[src/rtl/instr_sequencer.sv]
// Instruction sequencer: FIFO-buffered host words issued one at a time
// to the multicycle processor, with a done handshake and timeout watchdog.
module instr_sequencer #(
    parameter int DEPTH   = 8,
    parameter int TIMEOUT = 15
) (
    input  logic                       clock,
    input  logic                       resetn,
    input  logic                       in_valid,
    input  logic [15:0]                in_data,
    output logic                       in_ready,
    output logic [15:0]                iin,
    output logic                       run,
    input  logic                       done,
    output logic                       busy,
    output logic [$clog2(DEPTH):0]     count,
    output logic [7:0]                 issued,
    output logic                       err
);

    localparam int AW = $clog2(DEPTH);
    localparam int CW = AW + 1;

    typedef enum logic [1:0] {
        IDLE  = 2'd0,
        ISSUE = 2'd1,
        WAIT  = 2'd2
    } state_t;

    state_t         state, state_n;
    logic [15:0]    mem [DEPTH];
    logic [AW-1:0]  wptr, rptr;
    logic [7:0]     wcnt;
    logic           push, pop;
    logic           retire, timeout;
    logic           wcnt_clr, wcnt_inc;

    assign in_ready = (count < CW'(DEPTH));
    assign push     = in_valid && in_ready;
    assign run      = (state == ISSUE);
    assign busy     = (state != IDLE);

    always_comb begin
        state_n  = state;
        pop      = 1'b0;
        retire   = 1'b0;
        timeout  = 1'b0;
        wcnt_clr = 1'b0;
        wcnt_inc = 1'b0;
        unique case (state)
            IDLE: begin
                if (count != '0) begin
                    pop     = 1'b1;
                    state_n = ISSUE;
                end
            end
            ISSUE: begin
                wcnt_clr = 1'b1;
                state_n  = WAIT;
            end
            WAIT: begin
                // done takes priority over an expiring watchdog
                if (done) begin
                    retire = 1'b1;
                    if (count != '0) begin
                        pop     = 1'b1;
                        state_n = ISSUE;
                    end else begin
                        state_n = IDLE;
                    end
                end else if (wcnt == 8'(TIMEOUT - 1)) begin
                    timeout = 1'b1;
                    state_n = IDLE;
                end else begin
                    wcnt_inc = 1'b1;
                end
            end
            default: state_n = IDLE;
        endcase
    end

    always_ff @(posedge clock or negedge resetn) begin
        if (!resetn) begin
            state  <= IDLE;
            wptr   <= '0;
            rptr   <= '0;
            count  <= '0;
            iin    <= 16'h0000;
            wcnt   <= '0;
            issued <= '0;
            err    <= 1'b0;
        end else begin
            state <= state_n;
            if (push)
                wptr <= wptr + 1'b1;
            if (pop) begin
                rptr <= rptr + 1'b1;
                iin  <= mem[rptr];
            end
            unique case ({push, pop})
                2'b10:   count <= count + 1'b1;
                2'b01:   count <= count - 1'b1;
                default: count <= count;
            endcase
            if (wcnt_clr)
                wcnt <= '0;
            else if (wcnt_inc)
                wcnt <= wcnt + 1'b1;
            if (retire)
                issued <= issued + 1'b1;
            if (timeout)
                err <= 1'b1;
        end
    end

    // Storage needs no reset: occupancy alone decides what is valid
    always_ff @(posedge clock) begin
        if (push)
            mem[wptr] <= in_data;
    end

endmodule

[config.mk]
export PLATFORM = ihp-sg13g2
export DESIGN_NAME = instr_sequencer
export DESIGN_NICKNAME = d
export VERILOG_FILES = /design/src/rtl/instr_sequencer.sv
export SDC_FILE = /design/constraint.sdc
export NUM_CORES = 1
export LEC_CHECK = 0
export BUFFER_PORTS_ARGS = -buffer_cell sg13g2_buf_1
export CAP_MARGIN = 10
export CORE_ASPECT_RATIO = 1.4
export CORE_MARGIN = 20
export CORE_UTILIZATION = 50
export CTS_BUF_LIST = sg13g2_buf_8 sg13g2_buf_16
export DETAILED_ROUTE_END_ITERATION = 10
export PLACE_DENSITY = 0.7
export RECOVER_POWER = 100
export SLEW_MARGIN = 0
export SYNTH_ARGS = -nofsm -noshare
export SYNTH_HDL_FRONTEND = slang
export SYNTH_SLANG_ARGS = --single-unit
[constraint.sdc]
create_clock -name clock -period 1.2 [get_ports clock]
set_input_delay 0.3 -clock clock [delete_from_list [all_inputs] [get_ports clock]]
set_output_delay 0.3 -clock clock [all_outputs]
set_load 0.01 [all_outputs]
# Yosys cells after proc, flatten, opt, wreduce, memory -nomap -nowiden
# Memory sizes are Yosys's and may differ from the RTL's. A register that Yosys moved wholly into a read port is not among the register bits.
# Index checks and enable logic that the tools add are counted.
# totals
latchBits	0
elab_cells	52
out_inout_bits	32
memories	1
rom_bits	0
ramBits	128
register_bits	29
input_bits	20
# memory_table
memory	words	width	rd	rd_ports_with_merged_regs	wr	line_no	source
mem	8	16	1	1	1	31	logic [15:0] mem [DEPTH];
# classes
mux	22
bitwise	0
n_lt_le_gt_ge	1
addsub	6
eq_ne	7
n_div	0
mul	0
reduce_logical	8
shift	0
# ops
cell	n
adder 8 x 1 -> 8 bit, second input constant	2
two-way mux 8 bit	2
two-way mux 1 bit	14
equality test 8 x 4 -> 1 bit, second input constant	1
one-hot mux 4 bit (2 select lines)	1
adder 3 x 1 -> 3 bit, second input constant	2
two-way mux 2 bit	3
one-hot mux 2 bit (3 select lines)	1
nonzero test 2 bit	3
adder 4 x 1 -> 4 bit, second input constant	1
equality test 2 x 1 -> 1 bit, second input constant	2
equality test 2 bit, second input constant	2
less-than comparator 4 bit, second input constant	1
nonzero test 4 bit	1
subtractor 4 x 1 -> 4 bit, second input constant	1
inequality test 3 bit, second input constant	1
zero test 2 bit	1
inequality test 2 bit, second input constant	1
one-hot mux 1 bit (2 select lines)	1
AND reduction 2 bit	1
logical AND 1 bit	1
zero test 1 bit	1

# Longest topological paths before layout
# Gate-level depths: netlist (run 1).
# logic_depth
word_depth	6
mapped_depth	7

# Worst setup path before layout (run 1)
# Ideal clock, no wire load.
# synth_timing
kind	input port to flip-flop
startpoint	input in_valid
endpoint	memory mem[3][10]
arrival_ps	1046
path_stages	7
setup_ps	122
setup_slack_ps	32
required_ps	1078
cell_sequence	nor2b_2 > buf_8 > nand3_1 > nor2_1 > buf_8 > buf_16 > mux2_1
# synth_between
elab_chain_cells	3
# synth_lines
item	line_no	source
start, declared	9	input logic in_valid,
logical AND 1 bit	39	assign push = in_valid && in_ready;
two-way mux 1 bit	118	if (push)
two-way mux 1 bit (not written as such)	119	mem[wptr] <= in_data;
end, declared	31	
# No other way between the ends.

# Worst setup path after layout (run 1)
# layout_timing
startpoint	register state[0]
endpoint	output run
# layout_between
elab_chain_cells	1
# layout_lines
item	line_no	source
start, declared	30	state_t state, state_n;
start signal, assigned	93	state <= state_n;
equality test 2 x 1 -> 1 bit	40	assign run = (state == ISSUE);
end, declared	13	output logic run,
# No other way between the ends.

==> results of run 1 <==
-- worst max path at each step --
| stage | from | endpoint | slack (ns) |
|---|---|---|---|
| 4_1_cts | state[0] | run | 0.007 |
| 3_5_place_dp | in_valid | mem[6][14] | -0.12 |
| 5_1_grt | state[0] | run | -0.02 |
| 6_report | state[0] | run | 0.05 |
| 2_1_floorplan | in_valid | mem[3][10] | 0.03 |
| 3_3_place_gp | in_valid | mem[6][13] | -0.10 |
-- state kept, by name (all words and copies together) (netlist names) --
name	cells
count	4
wptr	3
mem	128
issued	8
state	2
iin	16
err	1
rptr	3
wcnt	8
-- critical path, cell delays in order, from the launching register on --
cell and delay (ns):
dfrbpq_2 0.20, buf_8 0.09, inv_8 0.03, nor2_2 0.06, buf_2 0.10
-- layout make-up --
class	instances	area [um2]
flip-flops and latches	173	8479
multi-input cells	334	5294
clock inverters	13	70.76
inverters	6	45.36
fillers	1319	10680
clock buffers	49	1504
tie cells	128	929.0
repair buffers	130	1306
-- Yosys cell counts, types with 4 or more instances --
library cell  count
nand3_1          12
nor3_1            8
nor2_1           29
dfrbpq_1        173
o21ai_1           7
mux4_1           32
nand2b_1          4
nor4_1            5
nor2b_1          20
mux2_2            6
buf_2            16
xnor2_1          15
nand2_1           9
inv_1             6
buf_1            23
nand4_1           4
buf_4             6
buf_8            12
xor2_1            5
mux2_1          125
a21oi_1          35
-- cells by family (layout without fill, tap and decap cells) --
family / after synthesis / after routing
buf+inv: 65 / 198
compound gates: 44 / 44
xor+xnor: 20 / 20
other cells: 1 / 128
mux: 163 / 163
simple gates: 107 / 107
flops: 173 / 173
-- metal layers --
layer / vias to the layer above / wire length, um
Metal2: 2208 / 13450
Metal4: 0 / 462
Metal5: - / 0
Metal1: 2590 / -
Metal3: 70 / 9412
-- timing repair --
item	CTS	global route
gates resized for setup	8	8
endpoints found under the setup margin	3	29
pin swaps	1	0
setup buffers	0	4
-- stage by stage --
stage | utilization (%) | hold WS [ns] | power [mW] | cell area [um2]
after floorplan | - | 0.2849 | 15.43 | 15480
after global placement | 56.39 | 0.2711 | 16.46 | 15960
after detailed placement | 56.39 | 0.2811 | 16.68 | 15960
after CTS | 62.06 | 0.1811 | 22.62 | 17570
after global routing | 62.28 | 0.2047 | 23.49 | 17630
final | 62.28 | 0.2254 | 22.57 | 17630
-- power groups by stage --
stage,clock [mW],sequential [mW],combinational [mW]
floorplan,0,11.5,3.97
global placement,0,11.7,4.79
detailed placement,0,11.8,4.92
CTS,5.90,11.7,5.00
global route,6.14,11.9,5.47
finish,5.84,11.7,5.03
==> results by group, run 1 <==
Detailed routing
  • Initial DRC Count: 282
  • ANT nets after route: 0
  • Drt wl/cell: 28.00 um
  • DR vias: 4868
  • DR vias/cell: 5.844
  • Drc violations: 0
  • 1st-pass router iterations: 4
  • Final wirelength: 23330 um

Hold path
  • HP Start: in_data[6]
  • Cell depth of the worst hold path: 2
  • Worst Hold Path EP: mem[5][6]
  • Class of the worst hold path: in2reg

Timing
  • Pins over their fanout limit: 1
  • Slew of the pin with the lowest slew margin: roughly 0.27 ns
  • Fin crit share: 95.67%
  • Worst clock skew: 0.008555 ns
  • Fmax: 871.1 MHz
  • Fin. Hold Viols: 0
  • Slew headroom: approximately nine tenths
  • TNS Setup: 0 ns
  • Fin worst setup slack: 0.05200 ns
  • RSZ-0062 raised after global routing: true
  • Period minus WS final: 1.148 ns
  • Fin. max-slew vios: 0
  • Final setup viols: 0

Floorplan
  • Total die area: 44550 um2
  • Initial core utilization: roughly 51%
  • Die height: 241.9 um
  • Core ar.: 28300 um2
  • Row count: 52
  • Boundary pin count: 52
  • Tapcells: 0
  • DIE WIDTH: ~180 um

Worst setup path
  • Crit path required time: 0.90 ns
  • RR Startpoint: count[3]
  • Crit Path Max Fanout: 4
  • R2r setup slk: 0.10 ns
  • WP data arrival: 0.85 ns
  • Worst Setup End Kind: output pin
  • Reg2Reg Depth: 5
  • Startpoint types: flop
  • R2R Path End: mem[6][14]
  • Setup CP Type: reg2out

Placement
  • Setup WS pre-CTS: -0.1175 ns
  • Placed insts: between 700 and 800
  • Number of I/O port buffers: 51
  • Final Wtd Congestion: 0.4797
  • Dpl hpwl: 17090 um

Final layout
  • Final cell count without fillers: 833
  • Area Growth Syn to Fin: 21.13%
  • Diodes inserted: 0
  • Most frequent cells in the layout: 171 x dfrbpq_1, 128 x tiehi, 125 x mux2_1
  • Most common cell after layout, fill and taps aside: dfrbpq_1
  • Share of layout cells above drive strength 1: 13.21%
  • Layout Nets: 842

Power and ir drop
  • VDD IR-drop max: between 0.009 and 0.01 V
  • Cell Pwr Density: 1281 nW/um2
  • Clock share of power: about a quarter
  • Switching share of power: 20.84%
  • Seq pwr share: 51.9%
  • Gate power share: approximately 22%
  • Leak Pwr: 801.5 nW
  • Pint: 17.87 mW
  • Psw: 4.705 mW

Synthesis
  • Mapped Cells: 573
  • Top FF cell, synth: dfrbpq_1
  • Yosys cell types: 33
  • Simple-gate share of the synthesized area: 6.595%
  • Post-synth top area share: 58.23%
  • Top post-synthesis cells by area: dfrbpq_1 58%, mux2_1 16%, mux4_1 8.4%
  • Post-synthesis sequential area ratio: around three fifths
  • Main combinational cell family by area after synthesis: multiplexers
  • Syn_area_per_cell: approximately 25 um2
  • Synth area leader: dfrbpq_1
  • Compound-Gate Fraction of Synth Area: 2.805%
  • Synth Cell Area: 14550 um2
  • Yosys Warn Count: 1
  • #FFs+latches synth: 173
  • XOR/XNOR Fraction of Synth Area: under 10%
  • Mux cell area share after synthesis: between 20% and 30%

Global route
  • Vias in the first global route: 5338
  • Largest net degree at the start of global routing: 17
  • Initial antenna violation count: 0
  • Metal2 Resource Use GR: 19.71%
  • First-pass GRT wire length: 37010 um
  • Gr ovfl total: 0
  • GR Layer Usage Metal4: 0.07062%
  • Gr usage total: 7.319%
  • Global-route Metal3 utilization: roughly a tenth
  • Top Usage Layer GRT: Metal2

Clock tree
  • Worst skew pair latency: 0.37 ns
  • # clock sinks: 173
  • Clock transition at the registers of the reported paths: 0.03 ns
  • Clock buffer count from CTS: about 50
  • Max Buffers Root-to-Sink: 3
  • TritonCTS clock tree: built
  • Clock root cell: buf_8
  • H-Tree Depth: 5
  • Cts hold-fix bufs: 0

Status
  • Outcome: complete, but fails checks
  • Failing checks: fanout limit

Run
  • Max-Cap Viols: 0
Power figures use the tool's default switching activity.
==> run 2, diff against run 1 <==
CTS_BUF_LIST = sg13g2_buf_2   (was sg13g2_buf_8 sg13g2_buf_16)
==> run 2 against run 1 <==
Flip-flop and latch count unchanged; hold slack worse by 0.071 ns; total power down 16%; critical path type unchanged; the flow finishes with violations (fanout limit, setup timing); global-route usage down 0.060 points; clock power down 63%; cell count up 0.48%; sequential power about the same; cell area down 5.5%; via count up 0.99%.
==> results by group, run 2 (same netlist as run 1, synthesis figures left out) <==
Final layout
  • Most frequent cells in the layout: 168 x dfrbpq_1, 128 x tiehi, 125 x mux2_1
  • Diodes inserted: 0 (unchanged)
  • Filler cell count: 1400 (+6.1%)
  • Final cell count without fillers: 837 (+0.48%)
  • Area Growth Syn to Fin: 14.51%
  • Max reg flops: 128 (unchanged)
  • Most flops, register: mem
  • Biggest regs: mem: 128 flops, iin: 16 flops
  • Most common cell after layout, fill and taps aside: dfrbpq_1
  • Layout Nets: 846 (+0.48%)
  • Share of layout cells above drive strength 1: 13.86% (+0.65 points)

Detailed routing
  • Drt wl/cell: 27.98 um (about the same)
  • Final wirelength: 23420 um (+0.41%)
  • DR vias: 4916 (+0.99%)
  • ANT nets after route: 0 (unchanged)
  • DR vias/cell: 5.873 (+0.50%)
  • Initial DRC Count: 249 (-12%)
  • Drc violations: 0 (unchanged)
  • 1st-pass router iterations: 4 (unchanged)

Hold path
  • Class of the worst hold path: in2reg

Clock tree
  • Max Buffers Root-to-Sink: 3 (unchanged)
  • Worst skew pair latency: 0.44 ns (+0.07 ns)
  • # clock sinks: 173 (unchanged)
  • TritonCTS clock tree: built
  • Clock transition at the registers of the reported paths: 0.07 ns (+0.04 ns)
  • Clock buffer count from CTS: 49 (unchanged)
  • Cts hold-fix bufs: 0 (unchanged)
  • H-Tree Depth: 5 (unchanged)
  • Clock root cell: buf_2

Status
  • Outcome: complete, but fails checks
  • Failing checks: fanout limit, setup timing

Power and ir drop
  • Cell Pwr Density: 1137 nW/um2 (-11%)
  • Leak Pwr: 826.7 nW (+3.1%)
  • VDD IR-drop max: 0.009632 V (-2.0%)
  • Total power: 18.95 mW (-16%)

Floorplan
  • Row count: 52 (unchanged)
  • Die height: 241.9 um (unchanged)
  • Initial core utilization: 51.42% (unchanged)
  • Boundary pin count: 52 (unchanged)
  • DIE WIDTH: 184.2 um (unchanged)
  • Tapcells: 0 (unchanged)
  • Core ar.: 28300 um2 (unchanged)
  • Total die area: 44550 um2 (unchanged)

Timing
  • RSZ-0062 raised after global routing: true
  • Fin. max-slew vios: 0 (unchanged)
  • Worst clock skew: 0.02027 ns (+0.01171 ns)
  • Period minus WS final: 1.206 ns (+0.05778 ns)
  • Pins over their fanout limit: 1 (unchanged)
  • Fin crit share: 100.5% (+4.8 points)
  • Fin. Hold Viols: 0 (unchanged)
  • Slew of the pin with the lowest slew margin: 0.2795 ns (+0.01335 ns)
  • Fmax: 829.3 MHz (-4.8%)
  • Slew headroom: 88.85% (-0.53 points)
  • Fin worst setup slack: -0.005782 ns (-0.05778 ns)
  • Final setup viols: 2 (+2)

Worst setup path
  • Slowest cell on crit path: dfrbpq_2
  • Slowest Stage Delay on Critical Path: 0.21 ns (about the same)
  • WP data arrival: 0.91 ns (+0.06 ns)
  • Startpoint types: flop
  • Setup CP Type: reg2out
  • Crit Path Max Fanout: 4 (unchanged)
  • CP cell instances: buf_8, inv_8, nor2_2, buf_2
  • Crit path required time: 0.90 ns (about the same)
  • Worst Setup End Kind: output pin

Placement
  • Dpl hpwl: 17090 um (unchanged)
  • Number of I/O port buffers: 51 (unchanged)
  • Placed insts: 767 (unchanged)
  • Final Wtd Congestion: 0.4797 (unchanged)

Global route
  • Gr ovfl total: 0 (unchanged)
  • First-pass GRT wire length: 36980 um (about the same)
  • Vias in the first global route: 5387 (+0.92%)
  • Gr usage total: 7.259% (-0.060 points)
  • Initial antenna violation count: 0 (unchanged)
  • Largest net degree at the start of global routing: 17 (unchanged)

Run
  • Max-Cap Viols: 0 (unchanged)
run 2: area by class of cell:
type                    count  area, um2  area share [%]
multi-input cells         334       5309           31.86
flip-flops and latches    173       8484           50.91
tie cells                 128      929.0           5.574
clock buffers              49      444.5           2.667
repair buffers            134       1383           8.296
clock inverters            13      70.76          0.4246
inverters                   6      45.36          0.2722
run 2: power breakdown:
part	internal [mW]	total [mW]	switching [mW]
Sequential	10.8	11.6	0.849
Combinational	3.14	5.15	2.01
Clock	0.840	2.19	1.35
run 2: through the flow:
stage	TNS, ns	worst slack, ns	hold WS (ns)	cell area, um2	util (%)
after floorplan	0	0.03166	0.2849	15480	-
after global placement	-6.609	-0.1006	0.2711	15960	56.39
after detailed placement	-8.479	-0.1175	0.2811	15960	56.39
after CTS	-0.05254	-0.02826	0.1403	16540	58.45
after global routing	-3.909	-0.1036	0.1086	16670	58.88
final	-0.01012	-0.005782	0.1540	16670	58.88
run 2: per-layer routing:
| layer | share of wire (%) | vias to the layer above | wire length [um] | GRT usage [%] |
|---|---|---|---|---|
| Metal1 | - | 2579 | - | - |
| Metal3 | 41 | 60 | 9547 | 10.56 |
| Metal5 | 0 | - | 0 | 0 |
| Metal4 | 1.7 | 0 | 400 | 0.09080 |
| Metal2 | 58 | 2277 | 13470 | 19.40 |
run 2: final timing paths:
kind | startpoint | to | slack [ns] | cells past startpoint
setup / recovery | state[0] | run | -0.006 | 4
hold / removal | in_data[6] | mem[2][6] | 0.15 | 2
setup reg to reg | count[3] | mem[6][13] | 0 | 5
hold reg to reg | err | err | 0.30 | 1
max in group asynchronous | resetn | iin[10] | 0.56 | 3
min in group asynchronous | resetn | wcnt[0] | 0.28 | 2
run 2: what timing repair did:
action,4_1_cts,5_1_grt
cloned,0,0
pin swaps,1,1
setup endpoints to repair,4,38
setup buffers,4,4
gates resized for setup,12,17
run 2: critical path, delay by kind of cell, from the launching register on:
| kind | cells | cell delay [ns] |
|---|---|---|
| buffers and inverters | 3 | 0.20 |
| flip-flops | 1 | 0.21 |
| AND/OR/NAND/NOR | 1 | 0.06 |
==> run 3, diff against run 2 <==
CORE_UTILIZATION = 55   (was 50)
PLACE_DENSITY = 0.76   (was 0.7)
==> run 3 against run 2 <==
First-iteration DRC count shrank 20%; hold slack lost 0.020 ns; setup slack lost 0.014 ns; the run still ends with fanout limit, setup timing unresolved; cell count grew 0.60%; highest routed layer unchanged; sequential share of layout area is essentially flat; largest cell class unchanged; via count shrank 0.79%; critical path type unchanged; flip-flop and latch count is the same.
==> results by group, run 3 (same netlist as run 1, synthesis figures left out) <==
Final layout
  • Biggest regs: mem: 128 flops, iin: 16 flops
  • Final Cell Area: 16670 um2 (about the same)
  • Most frequent cells in the layout: 168 x dfrbpq_1, 128 x tiehi, 125 x mux2_1
  • Most common cell after layout, fill and taps aside: dfrbpq_1
  • Area Growth Syn to Fin: 14.55% (about the same)
  • Max reg flops: 128 (unchanged)
  • Diodes inserted: 0 (unchanged)
  • Most flops, register: mem
  • Layout Nets: 851 (+0.59%)
  • Share of layout cells above drive strength 1: 13.42% (-0.44 points)

Clock tree
  • Clock root cell: buf_2
  • Worst skew pair latency: 0.45 ns (about the same)
  • TritonCTS clock tree: built
  • # clock sinks: 173 (unchanged)
  • Clock transition at the registers of the reported paths: 0.07 ns (about the same)
  • Cts hold-fix bufs: 0 (unchanged)
  • Max Buffers Root-to-Sink: 3 (unchanged)
  • H-Tree Depth: 5 (unchanged)
  • Clock buffer count from CTS: 49 (unchanged)

Worst setup path
  • Setup CP Type: reg2out
  • CP bufs+invs: 3 (unchanged)
  • Crit Path Max Fanout: 4 (unchanged)
  • Slowest Stage Delay on Critical Path: 0.20 ns (about the same)
  • Slowest cell on crit path: dfrbpq_2
  • WP data arrival: 0.92 ns (about the same)
  • CP cell instances: buf_8, inv_8, nor2_2, buf_2
  • CP top delay family: buffers and inverters
  • Worst Setup End Kind: output pin
  • R2r setup slk: -0.01 ns (about the same)
  • Startpoint types: flop
  • Crit path required time: 0.90 ns (about the same)

Power and ir drop
  • VDD IR-drop max: 0.01196 V (+24%)
  • Leak Pwr: 686.2 nW (-17%)
  • Cell Pwr Density: 1135 nW/um2 (-0.23%)
  • Total power: 18.91 mW (-0.20%)

Detailed routing
  • Initial DRC Count: 200 (-20%)
  • DR vias/cell: 5.792 (-1.4%)
  • ANT nets after route: 0 (unchanged)
  • Drc violations: 0 (unchanged)
  • Metal3 WL: 9679 um (+1.4%)
  • 1st-pass router iterations: 4 (unchanged)
  • Metal4 Wirelength: 147 um (-63%)
  • Wl on Metal2: 13520 um (+0.32%)
  • Drt wl/cell: 27.72 um (-0.92%)
  • DR vias: 4877 (-0.79%)
  • Final wirelength: 23340 um (-0.33%)

Floorplan
  • Boundary pin count: 52 (unchanged)
  • Initial core utilization: 56.09% (+4.7 points)
  • Tapcells: 0 (unchanged)
  • DIE WIDTH: 177.5 um (-3.6%)
  • Row count: 50 (-3.8%)
  • Total die area: 41260 um2 (-7.4%)
  • Die height: 232.5 um (-3.9%)
  • Core ar.: 25950 um2 (-8.3%)

Timing
  • Period minus WS final: 1.220 ns (+0.01433 ns)
  • RSZ-0062 raised after global routing: true
  • Fin. Hold Viols: 0 (unchanged)
  • Worst clock skew: 0.02527 ns (+0.005000 ns)
  • Min Hold Slack: 0.1341 ns (-0.01990 ns)
  • Fin crit share: 101.7% (+1.2 points)
  • Fmax: 819.6 MHz (-1.2%)
  • Final setup viols: 9 (+7)
  • Fin worst setup slack: -0.02011 ns (-0.01433 ns)
  • Slew of the pin with the lowest slew margin: 0.2777 ns (-0.001878 ns)
  • Pins over their fanout limit: 1 (unchanged)
  • Slew headroom: 88.93% (about the same)
  • Fin. max-slew vios: 0 (unchanged)

Run
  • Max-Cap Viols: 0 (unchanged)

Global route
  • Gr usage total: 7.815% (+0.56 points)
  • Largest net degree at the start of global routing: 17 (unchanged)
  • Initial antenna violation count: 0 (unchanged)
  • First-pass GRT wire length: 36840 um (-0.39%)
  • Vias in the first global route: 5408 (+0.39%)
  • Gr ovfl total: 0 (unchanged)

Status
  • Failing checks: fanout limit, setup timing
  • Outcome: complete, but fails checks

Placement
  • Final Wtd Congestion: 0.4899 (+2.1%)
  • Dpl hpwl: 17010 um (-0.44%)
  • Setup WS pre-CTS: -0.1192 ns (-0.001652 ns)
  • Placed instance area: 16000 um2 (+0.26%)
  • Number of I/O port buffers: 51 (unchanged)

Hold path
  • Class of the worst hold path: in2reg
run 3: changes by cell type in the layout (fill, tap and decap cells not counted):
| cell | before | now |
|---|---|---|
| nor4_1 | 3 | 5 |
| buf_16 | 1 | 2 |
| buf_4 | 13 | 7 |
| nor4_2 | 2 | 0 |
| buf_1 | 87 | 91 |
| nor3_2 | 3 | 1 |
| buf_2 | 67 | 73 |
| nor3_1 | 5 | 7 |
run 3: per-stage QoR:
stage | utilization [%] | setup TNS (ns) | instances
global placement | 61.68 | -4.958 | 768
floorplan | - | 0 | 700
CTS | 63.98 | -0.05978 | 833
finish | 64.25 | -0.08133 | 842
detailed placement | 61.68 | -7.697 | 768
global route | 64.25 | -3.763 | 842
run 3: worst reg2reg max path, stage by stage (launching register included):
cell,delay (ns)
dfrbpq_2,0.22
nor2b_1,0.21
nand2_2,0.11
nor3_1,0.19
buf_4,0.20
mux2_1,0.17
run 3: final cells by class:
cell class | instances | area [um2]
Clock buffer | 49 | 444.5
Clock inverter | 13 | 70.76
Fill cell | 1181 | 9275
Inverter | 6 | 45.36
Multi-Input combinational cell | 334 | 5273
Sequential cell | 173 | 8484
Tie cell | 128 | 929.0
Timing Repair Buffer | 139 | 1424
run 3: metal layers:
| metal | vias up | track usage [%] | part of all wire [%] |
|---|---|---|---|
| Metal1 | 2592 | - | - |
| Metal2 | 2240 | 20.60 | 58 |
| Metal3 | 45 | 11.60 | 41 |
| Metal4 | 0 | 0.02166 | 0.63 |
| Metal5 | - | 0 | 0 |
run 3: power by group:
part / switching (mW) / internal, mW / total [mW]
Clock: 1.36 / 0.840 / 2.20
Sequential: 0.883 / 10.8 / 11.6
Combinational: 1.98 / 3.09 / 5.07
run 3: path summary, 6_finish.rpt:
kind / from / endpoint / cells after the start
min in group asynchronous: resetn / count[0] / 2
setup / recovery: state[0] / run / 4
max in group asynchronous: resetn / iin[7] / 3
hold reg to reg: issued[7] / issued[7] / 1
hold / removal: in_data[11] / mem[4][11] / 2
setup reg to reg: count[3] / mem[5][8] / 5
run 3: what timing repair did:
action | 4_1_cts | 5_1_grt
setup buffers | 3 | 9
pin swaps | 2 | 0
gates resized for setup | 15 | 7
setup endpoints to repair | 5 | 10
